===== src/rtl/i2c_cfg_sequencer.sv =====
// Walks a configuration table and programs each entry into an I2C master over a local bus,
// polling the master's status with NACK retry and a poll timeout.
module i2c_cfg_sequencer #(
    parameter int unsigned LB_DATA_W   = 32,
    parameter int unsigned LB_ADDR_W   = 8,
    parameter int unsigned TBL_ADDR_W  = 6,
    parameter logic [7:0]  CLK_DIV_VAL = 8'd250,
    parameter int unsigned MAX_RETRY   = 3,
    parameter int unsigned LAUNCH_WAIT = 4,
    parameter int unsigned TIMEOUT_W   = 16,
    parameter int unsigned REG_ADDR    = 'h00,
    parameter int unsigned CLKDIV      = 'h01,
    parameter int unsigned CONFIG      = 'h02,
    parameter int unsigned STATUS      = 'h03,
    parameter int unsigned CACHE_BASE  = 'h10
) (
    input  logic                  clk,
    input  logic                  rst_n,
    input  logic                  start,
    output logic [TBL_ADDR_W-1:0] tbl_addr,
    input  logic [31:0]           tbl_data,
    output logic                  lb_wr_en,
    output logic                  lb_rd_en,
    output logic [LB_ADDR_W-1:0]  lb_addr,
    output logic [LB_DATA_W-1:0]  lb_wr_data,
    input  logic                  lb_wr_valid,
    input  logic                  lb_rd_valid,
    input  logic [LB_DATA_W-1:0]  lb_rd_data,
    output logic                  busy,
    output logic                  done,
    output logic                  err,
    output logic [TBL_ADDR_W-1:0] err_idx,
    output logic [1:0]            err_code
);

    localparam int unsigned RETRY_W = (MAX_RETRY > 1) ? $clog2(MAX_RETRY + 1) : 1;

    typedef enum logic [3:0] {
        StIdle, StClkdiv, StFetch, StWrAddr, StWrD0, StWrD1, StWrCfg,
        StLaunch, StPollRd, StPollChk, StNext, StDone, StErr
    } state_e;

    state_e               state_q, state_d, wr_next;
    logic                 pend_q, pend_d;
    logic [22:0]          entry_q, entry_d;
    logic [RETRY_W-1:0]   retry_q, retry_d;
    logic [TIMEOUT_W-1:0] timer_q, timer_d;
    logic [1:0]           status_q, status_d;
    logic [TBL_ADDR_W-1:0] tbl_addr_d, err_idx_d;
    logic                 wr_en_d, rd_en_d, busy_d, done_d, err_d;
    logic [LB_ADDR_W-1:0] addr_d, wr_addr;
    logic [LB_DATA_W-1:0] wdata_d, wr_data;
    logic [1:0]           err_code_d;
    logic                 poll_phase;

    logic unused_bits;
    assign unused_bits = ^{tbl_data[7:0], lb_rd_data[LB_DATA_W-1:2]};

    // Address, data and successor for whichever write state is current
    always_comb begin
        wr_addr = '0;
        wr_data = '0;
        wr_next = StIdle;
        case (state_q)
            StClkdiv: begin
                wr_addr = LB_ADDR_W'(CLKDIV);
                wr_data = LB_DATA_W'(CLK_DIV_VAL);
                wr_next = StFetch;
            end
            StWrAddr: begin
                wr_addr = LB_ADDR_W'(REG_ADDR);
                wr_data = LB_DATA_W'({entry_q[22:16], 1'b0});
                wr_next = StWrD0;
            end
            StWrD0: begin
                wr_addr = LB_ADDR_W'(CACHE_BASE);
                wr_data = LB_DATA_W'(entry_q[15:8]);
                wr_next = StWrD1;
            end
            StWrD1: begin
                wr_addr = LB_ADDR_W'(CACHE_BASE + 1);
                wr_data = LB_DATA_W'(entry_q[7:0]);
                wr_next = StWrCfg;
            end
            StWrCfg: begin
                wr_addr = LB_ADDR_W'(CONFIG);
                wr_data = LB_DATA_W'(32'h0000_0207);
                wr_next = StLaunch;
            end
            default: ;
        endcase
    end

    assign poll_phase = (state_q == StLaunch) || (state_q == StPollRd) || (state_q == StPollChk);

    always_comb begin
        state_d    = state_q;
        pend_d     = pend_q;
        entry_d    = entry_q;
        retry_d    = retry_q;
        timer_d    = timer_q;
        status_d   = status_q;
        tbl_addr_d = tbl_addr;
        err_idx_d  = err_idx;
        err_code_d = err_code;
        wr_en_d    = 1'b0;
        rd_en_d    = 1'b0;
        addr_d     = lb_addr;
        wdata_d    = lb_wr_data;

        case (state_q)
            StIdle, StDone, StErr: begin
                if (start) begin
                    state_d    = StClkdiv;
                    tbl_addr_d = '0;
                    retry_d    = '0;
                    err_code_d = 2'b00;
                    pend_d     = 1'b0;
                end
            end
            StClkdiv, StWrAddr, StWrD0, StWrD1, StWrCfg: begin
                if (!pend_q) begin
                    wr_en_d = 1'b1;
                    pend_d  = 1'b1;
                    addr_d  = wr_addr;
                    wdata_d = wr_data;
                end else if (lb_wr_valid) begin
                    pend_d  = 1'b0;
                    state_d = wr_next;
                    timer_d = '0;
                end
            end
            StFetch: begin
                // First cycle lets the table read settle; second cycle consumes it
                if (!pend_q) begin
                    pend_d = 1'b1;
                end else begin
                    pend_d  = 1'b0;
                    entry_d = tbl_data[30:8];
                    state_d = tbl_data[31] ? StDone : StWrAddr;
                end
            end
            StLaunch: begin
                timer_d = timer_q + 1'b1;
                if (timer_q == TIMEOUT_W'(LAUNCH_WAIT - 1)) state_d = StPollRd;
            end
            StPollRd: begin
                timer_d = timer_q + 1'b1;
                if (!pend_q) begin
                    rd_en_d = 1'b1;
                    pend_d  = 1'b1;
                    addr_d  = LB_ADDR_W'(STATUS);
                end else if (lb_rd_valid) begin
                    pend_d   = 1'b0;
                    status_d = lb_rd_data[1:0];
                    state_d  = StPollChk;
                end
            end
            StPollChk: begin
                timer_d = timer_q + 1'b1;
                if (status_q[0]) begin
                    state_d = StPollRd;
                end else if (status_q[1]) begin
                    if (retry_q < RETRY_W'(MAX_RETRY)) begin
                        retry_d = retry_q + 1'b1;
                        state_d = StWrCfg;
                    end else begin
                        state_d    = StErr;
                        err_code_d = 2'b01;
                    end
                end else begin
                    state_d = StNext;
                end
            end
            StNext: begin
                retry_d = '0;
                if (&tbl_addr) begin
                    state_d = StDone;
                end else begin
                    tbl_addr_d = tbl_addr + 1'b1;
                    state_d    = StFetch;
                end
            end
            default: state_d = StIdle;
        endcase

        // Timeout wins over everything, including a read still in flight
        if (poll_phase && (&timer_q)) begin
            state_d    = StErr;
            err_code_d = 2'b10;
            pend_d     = 1'b0;
            rd_en_d    = 1'b0;
            addr_d     = lb_addr;
        end

        if (state_d == StErr && state_q != StErr) err_idx_d = tbl_addr;

        busy_d = !(state_d inside {StIdle, StDone, StErr});
        done_d = (state_d == StDone);
        err_d  = (state_d == StErr);
    end

    always_ff @(posedge clk or negedge rst_n) begin
        if (!rst_n) begin
            state_q    <= StIdle;
            pend_q     <= 1'b0;
            entry_q    <= '0;
            retry_q    <= '0;
            timer_q    <= '0;
            status_q   <= '0;
            tbl_addr   <= '0;
            lb_wr_en   <= 1'b0;
            lb_rd_en   <= 1'b0;
            lb_addr    <= '0;
            lb_wr_data <= '0;
            busy       <= 1'b0;
            done       <= 1'b0;
            err        <= 1'b0;
            err_idx    <= '0;
            err_code   <= '0;
        end else begin
            state_q    <= state_d;
            pend_q     <= pend_d;
            entry_q    <= entry_d;
            retry_q    <= retry_d;
            timer_q    <= timer_d;
            status_q   <= status_d;
            tbl_addr   <= tbl_addr_d;
            lb_wr_en   <= wr_en_d;
            lb_rd_en   <= rd_en_d;
            lb_addr    <= addr_d;
            lb_wr_data <= wdata_d;
            busy       <= busy_d;
            done       <= done_d;
            err        <= err_d;
            err_idx    <= err_idx_d;
            err_code   <= err_code_d;
        end
    end

endmodule


===== config.mk =====
export PLATFORM = asap7
export DESIGN_NAME = i2c_cfg_sequencer
export DESIGN_NICKNAME = d
export VERILOG_FILES = /design/src/rtl/i2c_cfg_sequencer.sv
export SDC_FILE = /design/constraint.sdc
export NUM_CORES = 1
export LEC_CHECK = 0
export BUFFER_PORTS_ARGS = -buffer_cell BUFx2_ASAP7_75t_R
export CAP_MARGIN = 20
export CORE_MARGIN = 1
export CORE_UTILIZATION = 55
export CORNER = TC
export DETAILED_ROUTE_END_ITERATION = 8
export GPL_ROUTABILITY_DRIVEN = 1
export GPL_TIMING_DRIVEN = 0
export PLACE_DENSITY = 0.88
export SLEW_MARGIN = 20
export SYNTH_ARGS = -nofsm -noshare
export SYNTH_HDL_FRONTEND = slang
export SYNTH_SLANG_ARGS = --single-unit

===== constraint.sdc =====
# times in ps, capacitances in fF
create_clock -name clk -period 530 [get_ports clk]
set_input_delay 26.5 -clock clk [delete_from_list [all_inputs] [get_ports clk]]
set_output_delay 26.5 -clock clk [all_outputs]
set_load 2 [all_outputs]

==> impl_metrics.env, run 1 <==
export IMPL_worst_setup_path_type="register to register"
export IMPL_crit_path_end="timer_q[15]$_DFFE_PN0P_"
export IMPL_cts_tree="built"
export IMPL_placed_cells=729
export IMPL_wl_m4_um=182
export IMPL_critical_path_top_delay_family="simple AND/OR/NAND/NOR gates"
export IMPL_number_of_synthesized_register_bits=79
export IMPL_most_common_library_cells_after_synthesis="79 x DFFASRHQNx1_ASAP7_75t_R, 51 x AO21x1_ASAP7_75t_R, 50 x INVx1_ASAP7_75t_R"
export IMPL_worstPathBufferInverterCount=2
export IMPL_drv_cap=0
export IMPL_post_synth_num_cell_types=39
export IMPL_hp_start="lb_rd_valid"
export IMPL_die_area_um2=168
export IMPL_post_synth_instance_area_um2=66.1
export IMPL_insertedDiodeCount=0
export IMPL_rsz0062_at_grt="no"
export IMPL_setup_tns_final_ps=0
export IMPL_cp_end_kind="register"
export IMPL_cts_root_to_sink_buffers=2
export IMPL_grt_usage_pct=10.2
export IMPL_clock_sink_count=79
export IMPL_post_cts_resized=0
export IMPL_total_leakage_power_nw=61.4
export IMPL_post_synth_top_count_cell="DFFASRHQNx1_ASAP7_75t_R"
export IMPL_cp_slowest_cell="DFFASRHQNx1_ASAP7_75t_R"
export IMPL_time_the_worst_path_needs_with_i_o_delays_and_setup_ps=379
export IMPL_cts_htree_levels=3
export IMPL_synth_top_area_share_pct=45.3
export IMPL_report_final_slew_viol_count=0
export IMPL_reg2regPathDepth=9
export IMPL_layout_drive_gt1_share_pct=35.9
export IMPL_synth_largest_area_cell="DFFASRHQNx1_ASAP7_75t_R"
export IMPL_critical_path_cell_count=9
export IMPL_worst_pin_slew_ps=81.6
export IMPL_post_cts_setup_bufs=0
export IMPL_fillCellCount=600
export IMPL_synth_area_leaders="DFFASRHQNx1_ASAP7_75t_R 45%, AO21x1_ASAP7_75t_R 6.8%, BUFx2_ASAP7_75t_R 5.1%"
export IMPL_worst_r2r_startpoint="state_q[0]$_DFF_PN0_"
export IMPL_reg2reg_slack_ps=151
export IMPL_cpPeakStageDelay_ps=71
export IMPL_syn2layout_area_growth_pct=26.5
export IMPL_detail_route_wirelength_mm=1.38
export IMPL_routed_via_count=5225
export IMPL_final_min_period_over_clock_period_pct=71.6
export IMPL_dp_hpwl_mm=1.01
export IMPL_beginning_of_the_critical_path="state_q[0]$_DFF_PN0_"
export IMPL_grt_start_max_net_pins=39
export IMPL_initial_core_util_pct=56.1
export IMPL_finalWeightedCongestion=0.611
export IMPL_yosys_warnings=1
export IMPL_tritoncts_num_buffers=9
export IMPL_wl_m3_um=688
export IMPL_clock_root_buffer="BUFx4_ASAP7_75t_R"
export IMPL_final_hold_violation_count=0
export IMPL_syn_instance_count=481
export IMPL_worstPathCellList="BUFx12f, AND2x2, OR5x1, BUFx3, AND3x1, OR5x1, NOR2x1, XNOR2x2, AND2x2"
export IMPL_via_per_inst=6.58
export IMPL_critical_path_max_fanout=10
export IMPL_stdcell_count=794
export IMPL_clk_pin_slew_worst_paths_ps=25
export IMPL_design_final_nets=778
export IMPL_worst_ep_arrival_time_ps=426
export IMPL_wl_m2_um=447
export IMPL_number_of_nets_with_antenna_violations_after_routing=0
export IMPL_cp_start_kind="register"
export IMPL_most_used_dff_post_synth="DFFASRHQNx1_ASAP7_75t_R"
export IMPL_hold_buffer_count_at_cts=48
export IMPL_rr_endpoint="timer_q[15]$_DFFE_PN0P_"
export IMPL_core_area_um2=118
export IMPL_synth_yosys_seq_area_share_pct=45.3
export IMPL_slew_headroom_pct=74.5
export IMPL_clk_latency_ps=65
export IMPL_fin_util_pct=71.0
export IMPL_die_height_um=13.0
export IMPL_row_count=40
export IMPL_asyncSetResetFlopFracSynth_pct=100
export IMPL_run_status="finished clean"
export IMPL_first_global_vias=4885
export IMPL_floorplan_io_pins=128
export IMPL_remaining_drcs=0
export IMPL_wl_per_cell_um=1.73
export IMPL_grt_first_pass_wirelength_mm=2.25
export IMPL_path_class_of_the_lowest_slack_min_delay_path="primary input to register"
export IMPL_die_width_um=13.0
export IMPL_final_setup_viol_count=0
export IMPL_drt_pass1_iter_count=4
export IMPL_power_per_cell_area_mw_per_mm2=10400
export IMPL_critPathRequiredTime_ps=577
export IMPL_postSynthAreaPerCell_um2=0.137
export IMPL_peakVddDrop_mv=5.94
export IMPL_total_of_buffers_placed_on_input_and_output_ports=61
export IMPL_fmax_ghz=2.64
export IMPL_grt_overflow_total=0
export IMPL_finClkSkew_ps=4.44
export IMPL_drt_iter0_drc=156
## stage by stage
step | power, mW | hold WS, ps | area (µm²) | worst slack, ps
after CTS | 0.868 | 0.143 | 83.5 | 152
after detailed placement | 0.743 | 22.8 | 78.1 | 158
final | 0.873 | 8.23 | 83.6 | 151
after floorplan | 0.662 | 5.34 | 70.7 | 176
after global routing | 0.905 | 6.39 | 83.6 | 139
after global placement | 0.734 | 51.1 | 77.5 | 161
## where the power goes
| part | switching, mW | total [mW] | internal [mW] | leakage (nW) |
|---|---|---|---|---|
| Clock | 0.0581 | 0.121 | 0.0633 | 2.40 |
| Combinational | 0.254 | 0.476 | 0.222 | 46.4 |
| Sequential | 0.0434 | 0.276 | 0.232 | 12.6 |
| Total | 0.355 | 0.873 | 0.517 | 61.4 |
## metal layers
metal | part of all wire [%] | track usage [%]
M4 | 13 | 3.47
M5 | 4.1 | 3.06
M3 | 50 | 20.6
M6 | 0.073 | 0
M2 | 32 | 23.2
M7 | 0 | 0
## logic make-up (layout without fill, tap and decap cells)
kind of cell           Yosys count  count (layout)  share of synthesized area (%)
AO/OA/AOI/OAI                  119             119                           18.9
buffers and inverters          102             230                           9.66
AND/OR/NAND/NOR                169             169                           23.6
flip-flops                      79              79                           45.3
XOR/XNOR                        10              10                           2.43
other                            2             107                          0.132
## worst register-to-register path: stages (launching register included)
cell,delay [ps]
DFFASRHQNx1_ASAP7_75t_R,71
BUFx12f_ASAP7_75t_R,29
AND2x2_ASAP7_75t_R,27
OR5x1_ASAP7_75t_R,47
BUFx3_ASAP7_75t_R,28
AND3x1_ASAP7_75t_R,34
OR5x1_ASAP7_75t_R,63
NOR2x1_ASAP7_75t_R,18
XNOR2x2_ASAP7_75t_R,26
AND2x2_ASAP7_75t_R,19
## layout by cell type (no fill, tap or decap), types with 5 or more instances in the layout
cell type / n
INVx1_ASAP7_75t_R: 50
XNOR2x2_ASAP7_75t_R: 5
TIELOx1_ASAP7_75t_R: 28
AND4x1_ASAP7_75t_R: 12
OR2x2_ASAP7_75t_R: 9
NAND2x1_ASAP7_75t_R: 28
AND2x2_ASAP7_75t_R: 21
BUFx4_ASAP7_75t_R: 9
NOR2x1_ASAP7_75t_R: 34
OR3x1_ASAP7_75t_R: 22
OA21x2_ASAP7_75t_R: 28
OR4x1_ASAP7_75t_R: 14
XOR2x2_ASAP7_75t_R: 5
OAI21x1_ASAP7_75t_R: 13
TIEHIx1_ASAP7_75t_R: 79
AO32x1_ASAP7_75t_R: 7
AOI21x1_ASAP7_75t_R: 5
BUFx2_ASAP7_75t_R: 157
DFFASRHQNx1_ASAP7_75t_R: 79
AO21x1_ASAP7_75t_R: 51
AND3x1_ASAP7_75t_R: 19
## worst min path at each step
stage / end / slack, ps / depth (start not counted)
floorplan: busy$_DFF_PN0_ / 5 / 0
global placement: entry_q[10]$_DFFE_PN0P_ / 51 / 2
detailed placement: lb_wr_data[7]$_DFFE_PN0P_ / 23 / 1
CTS: entry_q[9]$_DFFE_PN0P_ / 0.1 / 3
global route: pend_q$_DFFE_PN0P_ / 6 / 5
finish: pend_q$_DFFE_PN0P_ / 8 / 5
## registers in the layout, summed over array words and instances, names as in the netlist
register / cells
lb_rd_en: 1
err: 1
tbl_addr: 6
timer_q: 16
pend_q: 1
lb_addr: 3
lb_wr_data: 9
state_q: 4
busy: 1
err_idx: 6
retry_q: 2
entry_q: 23
done: 1
lb_wr_en: 1
status_q: 2
err_code: 2
## layout make-up
class	count	area, µm²	area share, %
buffer	50	3.99	4.78
clock buffer	15	1.82	2.18
clock inverter	1	0.0875	0.105
inverter	52	2.39	2.86
multi-input combinational	298	29.7	35.5
sequential	79	29.9	35.8
tap	80	2.33	2.79
tie	107	4.68	5.60
timing repair buffer	112	8.68	10.4
No activity file was read; power rests on OpenSTA's default activity.
==> inputs of run 2 (changes only) <==
--- a/config.mk
+++ b/config.mk
@@ -8,12 +8,12 @@
 export BUFFER_PORTS_ARGS = -buffer_cell BUFx2_ASAP7_75t_R
 export CAP_MARGIN = 20
 export CORE_MARGIN = 1
-export CORE_UTILIZATION = 55
+export CORE_UTILIZATION = 49
 export CORNER = TC
 export DETAILED_ROUTE_END_ITERATION = 8
 export GPL_ROUTABILITY_DRIVEN = 1
 export GPL_TIMING_DRIVEN = 0
-export PLACE_DENSITY = 0.88
+export PLACE_DENSITY = 0.83
 export SLEW_MARGIN = 20
 export SYNTH_ARGS = -nofsm -noshare
 export SYNTH_HDL_FRONTEND = slang
==> constraint.sdc (replaced) <==
# times in ps, capacitances in fF
create_clock -name clk -period 320 [get_ports clk]
set_input_delay 16 -clock clk [delete_from_list [all_inputs] [get_ports clk]]
set_output_delay 16 -clock clk [all_outputs]
set_load 2 [all_outputs]
==> impl_metrics.env, run 2 (synthesis results as in run 1) <==
export IMPL_run_status="finished, violations left"
export IMPL_violations_in_the_final_reports="setup timing"
export IMPL_time_the_worst_path_needs_with_i_o_delays_and_setup_ps=350
export IMPL_syn2layout_area_growth_pct=35.3
export IMPL_worst_ep_arrival_time_ps=399
export IMPL_fmax_ghz=2.85
export IMPL_cp_slowest_cell="DFFASRHQNx1_ASAP7_75t_R"
export IMPL_worst_slack_ps=-30.3
export IMPL_path_class_of_the_lowest_slack_min_delay_path="primary input to register"
export IMPL_core_area_um2=131
export IMPL_total_of_buffers_placed_on_input_and_output_ports=61
export IMPL_total_leakage_power_nw=70.9
export IMPL_preCtsSetupSlack_ps=-43.5
export IMPL_cp_start_kind="register"
export IMPL_placement_cell_area_um2=78.3
export IMPL_mostFrequentLayoutCell="BUFx2_ASAP7_75t_R"
export IMPL_rsz0062_at_grt="yes"
export IMPL_number_of_nets_with_antenna_violations_after_routing=0
export IMPL_cts_htree_levels=3
export IMPL_clock_root_buffer="BUFx4_ASAP7_75t_R"
export IMPL_report_final_slew_viol_count=0
export IMPL_power_per_cell_area_mw_per_mm2=17200
export IMPL_grt_overflow_total=0
export IMPL_cts_root_to_sink_buffers=2
export IMPL_routed_via_count=5510
export IMPL_clock_sink_count=79
export IMPL_tritoncts_num_buffers=9
export IMPL_hold_depth=4
export IMPL_worst_setup_path_type="register to register"
export IMPL_finalWeightedCongestion=0.610
export IMPL_grt_usage_pct=10.1
export IMPL_critical_path_max_fanout=6
export IMPL_via_per_inst=6.41
export IMPL_floorplan_io_pins=128
export IMPL_drt_iter0_drc=94
export IMPL_design_final_nets=839
export IMPL_final_min_period_over_clock_period_pct=109
export IMPL_drt_pass1_iter_count=4
export IMPL_reg_largest_list="entry_q (23), timer_q (16), lb_wr_data (9)"
export IMPL_detail_route_wirelength_mm=1.51
export IMPL_post_route_design_area_um2=89.4
export IMPL_setup_tns_final_ps=-330
export IMPL_finClkSkew_ps=4.69
export IMPL_layout_drive_gt1_share_pct=41.9
export IMPL_die_height_um=13.6
export IMPL_drv_cap=0
export IMPL_worst_r2r_startpoint="state_q[0]$_DFF_PN0_"
export IMPL_fillCellCount=639
export IMPL_cpPeakStageDelay_ps=63
export IMPL_final_hold_violation_count=0
export IMPL_reg2regPathDepth=9
export IMPL_clk_pin_slew_worst_paths_ps=25
export IMPL_die_area_um2=185
export IMPL_reg2reg_slack_ps=-30
export IMPL_first_global_vias=5161
export IMPL_cts_tree="built"
export IMPL_grt_first_pass_wirelength_mm=2.38
export IMPL_wl_per_cell_um=1.76
export IMPL_grt_start_max_net_pins=37
export IMPL_critical_path_most_common_cell="OR5x1_ASAP7_75t_R"
export IMPL_worstPathCellList="BUFx12, AND2x4, OR5x1, BUFx6f, AND3x4, OR5x1, NOR2x1, XNOR2x2, AND2x2"
export IMPL_insertedDiodeCount=0
export IMPL_worstHoldEndpoint="entry_q[20]$_DFFE_PN0P_"
export IMPL_die_width_um=13.6
export IMPL_peakVddDrop_mv=6.71
export IMPL_registers_top_by_ff_count="entry_q"
export IMPL_cp_end_kind="register"
export IMPL_critPathRequiredTime_ps=369
export IMPL_initial_core_util_pct=50.4
export IMPL_layout_cells_most_common_list="175 x BUFx2_ASAP7_75t_R, 79 x DFFASRHQNx1_ASAP7_75t_R, 79 x TIEHIx1_ASAP7_75t_R"
export IMPL_slew_headroom_pct=71.6
export IMPL_worst_pin_slew_ps=90.8
export IMPL_clk_latency_ps=67
export IMPL_dp_hpwl_mm=1.04
export IMPL_remaining_drcs=0
export IMPL_max_ffs_per_register=23
export IMPL_final_setup_viol_count=21
export IMPL_hp_start="tbl_data[28]"
export IMPL_rr_endpoint="timer_q[15]$_DFFE_PN0P_"
export IMPL_row_count=42
run 2: cell types whose count changed in the layout (fill, tap and decap cells not counted), moves of 3 or more:
cell,previous run,this run
AND2x4_ASAP7_75t_R,0,3
BUFx3_ASAP7_75t_R,2,35
AND2x2_ASAP7_75t_R,21,18
BUFx6f_ASAP7_75t_R,2,10
BUFx2_ASAP7_75t_R,157,175
run 2: worst max-delay path: cells and delay by family, from the launching register on:
kind / cells / cell delay (ps)
XOR/XNOR: 1 / 24
flip-flops: 1 / 63
buffers and inverters: 2 / 55
AND/OR/NAND/NOR: 6 / 187
run 2: power by group:
group,switching [mW],internal [mW]
clock,0.110,0.0707
sequential,0.0707,0.384
combinational,0.453,0.450
run 2: cell type report:
cell class	instances	area (µm²)	area share, %
inverters	52	2.43	2.72
plain buffers	50	4.21	4.71
clock inverters	6	0.539	0.603
multi-input cells	298	30.2	33.8
flip-flops and latches	79	29.9	33.5
clock buffers	10	1.09	1.22
repair buffers	173	13.9	15.5
tie cells	107	4.68	5.23
well taps	84	2.45	2.74
run 2: routing by layer:
metal	vias to the layer above	GRT usage, %	routed length [µm]
M1	2081	-	-
M2	2919	21.0	486
M3	428	21.1	783
M4	82	3.85	182
M5	0	3.43	57
M6	0	0	0
M7	-	0	0
run 2: worst max path at each step:
stage	to	cells after the start	from	slack (ps)
after floorplan	timer_q[6]$_DFFE_PN0P_	9	state_q[0]$_DFF_PN0_	-26
after global placement	timer_q[6]$_DFFE_PN0P_	9	state_q[0]$_DFF_PN0_	-40
after detailed placement	timer_q[15]$_DFFE_PN0P_	9	state_q[0]$_DFF_PN0_	-44
after CTS	timer_q[15]$_DFFE_PN0P_	9	state_q[0]$_DFF_PN0_	-30
after global routing	timer_q[6]$_DFFE_PN0P_	9	state_q[0]$_DFF_PN0_	-36
final	timer_q[15]$_DFFE_PN0P_	9	state_q[0]$_DFF_PN0_	-30
run 2: what timing repair did:
action	4_1_cts	5_1_grt
setup buffers	25	11
hold buffers	65	9
setup endpoints to repair	37	30
cloned	0	0
resized for setup	14	8
endpoints found under the hold margin	105	9
pin swaps	20	10
run 2: metrics by stage:
step	cells	utilization [%]	hold slack, ps	total power [mW]
floorplan	586	-	-5.16	1.10
global placement	731	59.3	40.7	1.22
detailed placement	733	59.7	26.2	1.24
CTS	839	66.8	0.113	1.49
global route	859	68.2	0.123	1.59
finish	859	68.2	3.32	1.54
==> inputs of run 3 (changes only) <==
--- a/config.mk
+++ b/config.mk
@@ -18,3 +18,4 @@
 export SYNTH_ARGS = -nofsm -noshare
 export SYNTH_HDL_FRONTEND = slang
 export SYNTH_SLANG_ARGS = --single-unit
+export TNS_END_PERCENT = 30
==> impl_metrics.env, run 3 (synthesis results as in run 1) <==
export IMPL_violations_in_the_final_reports="setup timing"
export IMPL_run_status="finished, violations left"
export IMPL_slew_headroom_pct=79.5
export IMPL_cts_tree="built"
export IMPL_total_leakage_power_nw=67.0
export IMPL_peakVddDrop_mv=6.32
export IMPL_row_count=42
export IMPL_grt_usage_pct=9.94
export IMPL_multi_input_area_um2=30.2
export IMPL_worstPathBufferInverterCount=2
export IMPL_report_final_slew_viol_count=0
export IMPL_final_min_period_over_clock_period_pct=109
export IMPL_clk_pin_slew_worst_paths_ps=23
export IMPL_drt_iter0_drc=131
export IMPL_finClkSkew_ps=3.87
export IMPL_worst_r2r_startpoint="state_q[1]$_DFF_PN0_"
export IMPL_design_final_nets=802
export IMPL_grt_first_pass_wirelength_mm=2.36
export IMPL_die_width_um=13.6
export IMPL_drt_pass1_iter_count=4
export IMPL_rr_endpoint="timer_q[6]$_DFFE_PN0P_"
export IMPL_critical_path_top_delay_family="simple AND/OR/NAND/NOR gates"
export IMPL_placement_cell_area_um2=78.3
export IMPL_grt_overflow_total=0
export IMPL_fin_util_pct=66.0
export IMPL_critical_path_cell_count=9
export IMPL_total_power_mw=1.49
export IMPL_cp_start_kind="register"
export IMPL_tritoncts_num_buffers=9
export IMPL_path_class_of_the_lowest_slack_min_delay_path="primary input to register"
export IMPL_cp_end_kind="register"
export IMPL_reg_largest_list="entry_q (23), timer_q (16), lb_wr_data (9)"
export IMPL_insertedDiodeCount=0
export IMPL_registers_top_by_ff_count="entry_q"
export IMPL_cp_slowest_cell="DFFASRHQNx1_ASAP7_75t_R"
export IMPL_max_ffs_per_register=23
export IMPL_clock_sink_count=79
export IMPL_syn2layout_area_growth_pct=30.8
export IMPL_beginning_of_the_critical_path="state_q[1]$_DFF_PN0_"
export IMPL_floorplan_io_pins=128
export IMPL_worstPathCellList="BUFx3, NOR3x1, OR5x1, BUFx6f, AO31x2, OR2x2, OR3x1, XOR2x2, AND2x2"
export IMPL_reg2regPathDepth=9
export IMPL_grt_start_max_net_pins=38
export IMPL_post_route_design_area_um2=86.5
export IMPL_cpPeakStageDelay_ps=73
export IMPL_initial_core_util_pct=50.4
export IMPL_detail_route_wirelength_mm=1.47
export IMPL_crit_path_end="timer_q[6]$_DFFE_PN0P_"
export IMPL_worst_slack_ps=-28.9
export IMPL_number_of_nets_with_antenna_violations_after_routing=0
export IMPL_final_hold_violation_count=0
export IMPL_time_the_worst_path_needs_with_i_o_delays_and_setup_ps=349
export IMPL_fmax_ghz=2.87
export IMPL_worst_ep_arrival_time_ps=397
export IMPL_final_setup_viol_count=21
export IMPL_finalWeightedCongestion=0.594
export IMPL_mostFrequentLayoutCell="BUFx2_ASAP7_75t_R"
export IMPL_clock_root_buffer="BUFx4_ASAP7_75t_R"
export IMPL_register_area_um2=29.9
export IMPL_critical_path_max_fanout=5
export IMPL_worst_setup_path_type="register to register"
export IMPL_die_area_um2=185
export IMPL_clk_latency_ps=64
export IMPL_placed_cells=733
export IMPL_die_height_um=13.6
export IMPL_rsz0062_at_grt="yes"
export IMPL_critPathRequiredTime_ps=368
export IMPL_cts_htree_levels=3
export IMPL_core_area_um2=131
export IMPL_wl_per_cell_um=1.78
export IMPL_cts_root_to_sink_buffers=2
export IMPL_dp_hpwl_mm=1.04
export IMPL_power_per_cell_area_mw_per_mm2=17200
export IMPL_via_per_inst=6.51
export IMPL_layout_drive_gt1_share_pct=39.2
export IMPL_layout_cells_most_common_list="156 x BUFx2_ASAP7_75t_R, 79 x DFFASRHQNx1_ASAP7_75t_R, 79 x TIEHIx1_ASAP7_75t_R"
export IMPL_remaining_drcs=0
export IMPL_first_global_vias=4942
export IMPL_routed_via_count=5344
export IMPL_reg2reg_slack_ps=-29
export IMPL_total_of_buffers_placed_on_input_and_output_ports=61
export IMPL_drv_cap=0
export IMPL_worst_pin_slew_ps=65.7
export IMPL_fillCellCount=637
export IMPL_worst_hold_slack_ps=2.87
export IMPL_stdcell_count=821
==> run 3: worst min-delay path by stage <==
stage | from | endpoint | slack [ps] | cells after the start
floorplan | rst_n | busy$_DFF_PN0_ | -5 | 0
detailed placement | rst_n | err_idx[5]$_DFFE_PN0P_ | 17 | 1
global route | tbl_data[11] | entry_q[3]$_DFFE_PN0P_ | 0.2 | 4
CTS | tbl_data[21] | entry_q[13]$_DFFE_PN0P_ | 1 | 4
global placement | tbl_data[24] | entry_q[16]$_DFFE_PN0P_ | 41 | 2
finish | tbl_data[22] | entry_q[14]$_DFFE_PN0P_ | 3 | 4
==> run 3: final cells by class <==
type                    instances  area share, %
multi-input cells             298           34.9
clock buffers                  15           1.84
tie cells                     107           5.41
well taps                      84           2.83
flip-flops and latches         79           34.6
inverters                      52           2.78
plain buffers                  50           4.92
repair buffers                136           12.6
==> run 3: worst min-delay path, cell delays in order <==
cell and delay, ps:
BUFx2_ASAP7_75t_R 15, BUFx2_ASAP7_75t_R 17, AND2x2_ASAP7_75t_R 18, AO21x1_ASAP7_75t_R 18
==> run 3: timing repair <==
item / CTS / global route
pin swaps: 21 / 8
endpoints found under the setup margin: 38 / 31
endpoints found under the hold margin: 105 / 0
gates resized for setup: 16 / 6
setup buffers: 19 / 4
hold buffers: 50 / 0
==> run 3: report_power, final <==
part	leakage, nW	internal (mW)	total, mW	switching [mW]
Clock	1.89	0.0861	0.180	0.0938
Sequential	12.6	0.385	0.456	0.0709
Combinational	52.5	0.413	0.853	0.440
==> run 3: per-layer routing <==
layer | vias to the layer above | share of wire [%] | routed length, µm | global-route usage, %
M2 | 2802 | 33 | 480 | 21.7
M1 | 2006 | - | - | -
M6 | 0 | 0 | 0 | 0
M3 | 474 | 50 | 736 | 20.7
M4 | 62 | 14 | 198 | 3.61
M7 | - | 0 | 0 | 0
M5 | 0 | 3.3 | 49 | 2.67
==> run 3: per-stage QoR <==
stage / setup TNS, ps / setup WS, ps
floorplan: -198 / -25.6
global placement: -618 / -49.3
detailed placement: -673 / -50.0
CTS: -307 / -28.0
global route: -503 / -33.9
finish: -339 / -28.9
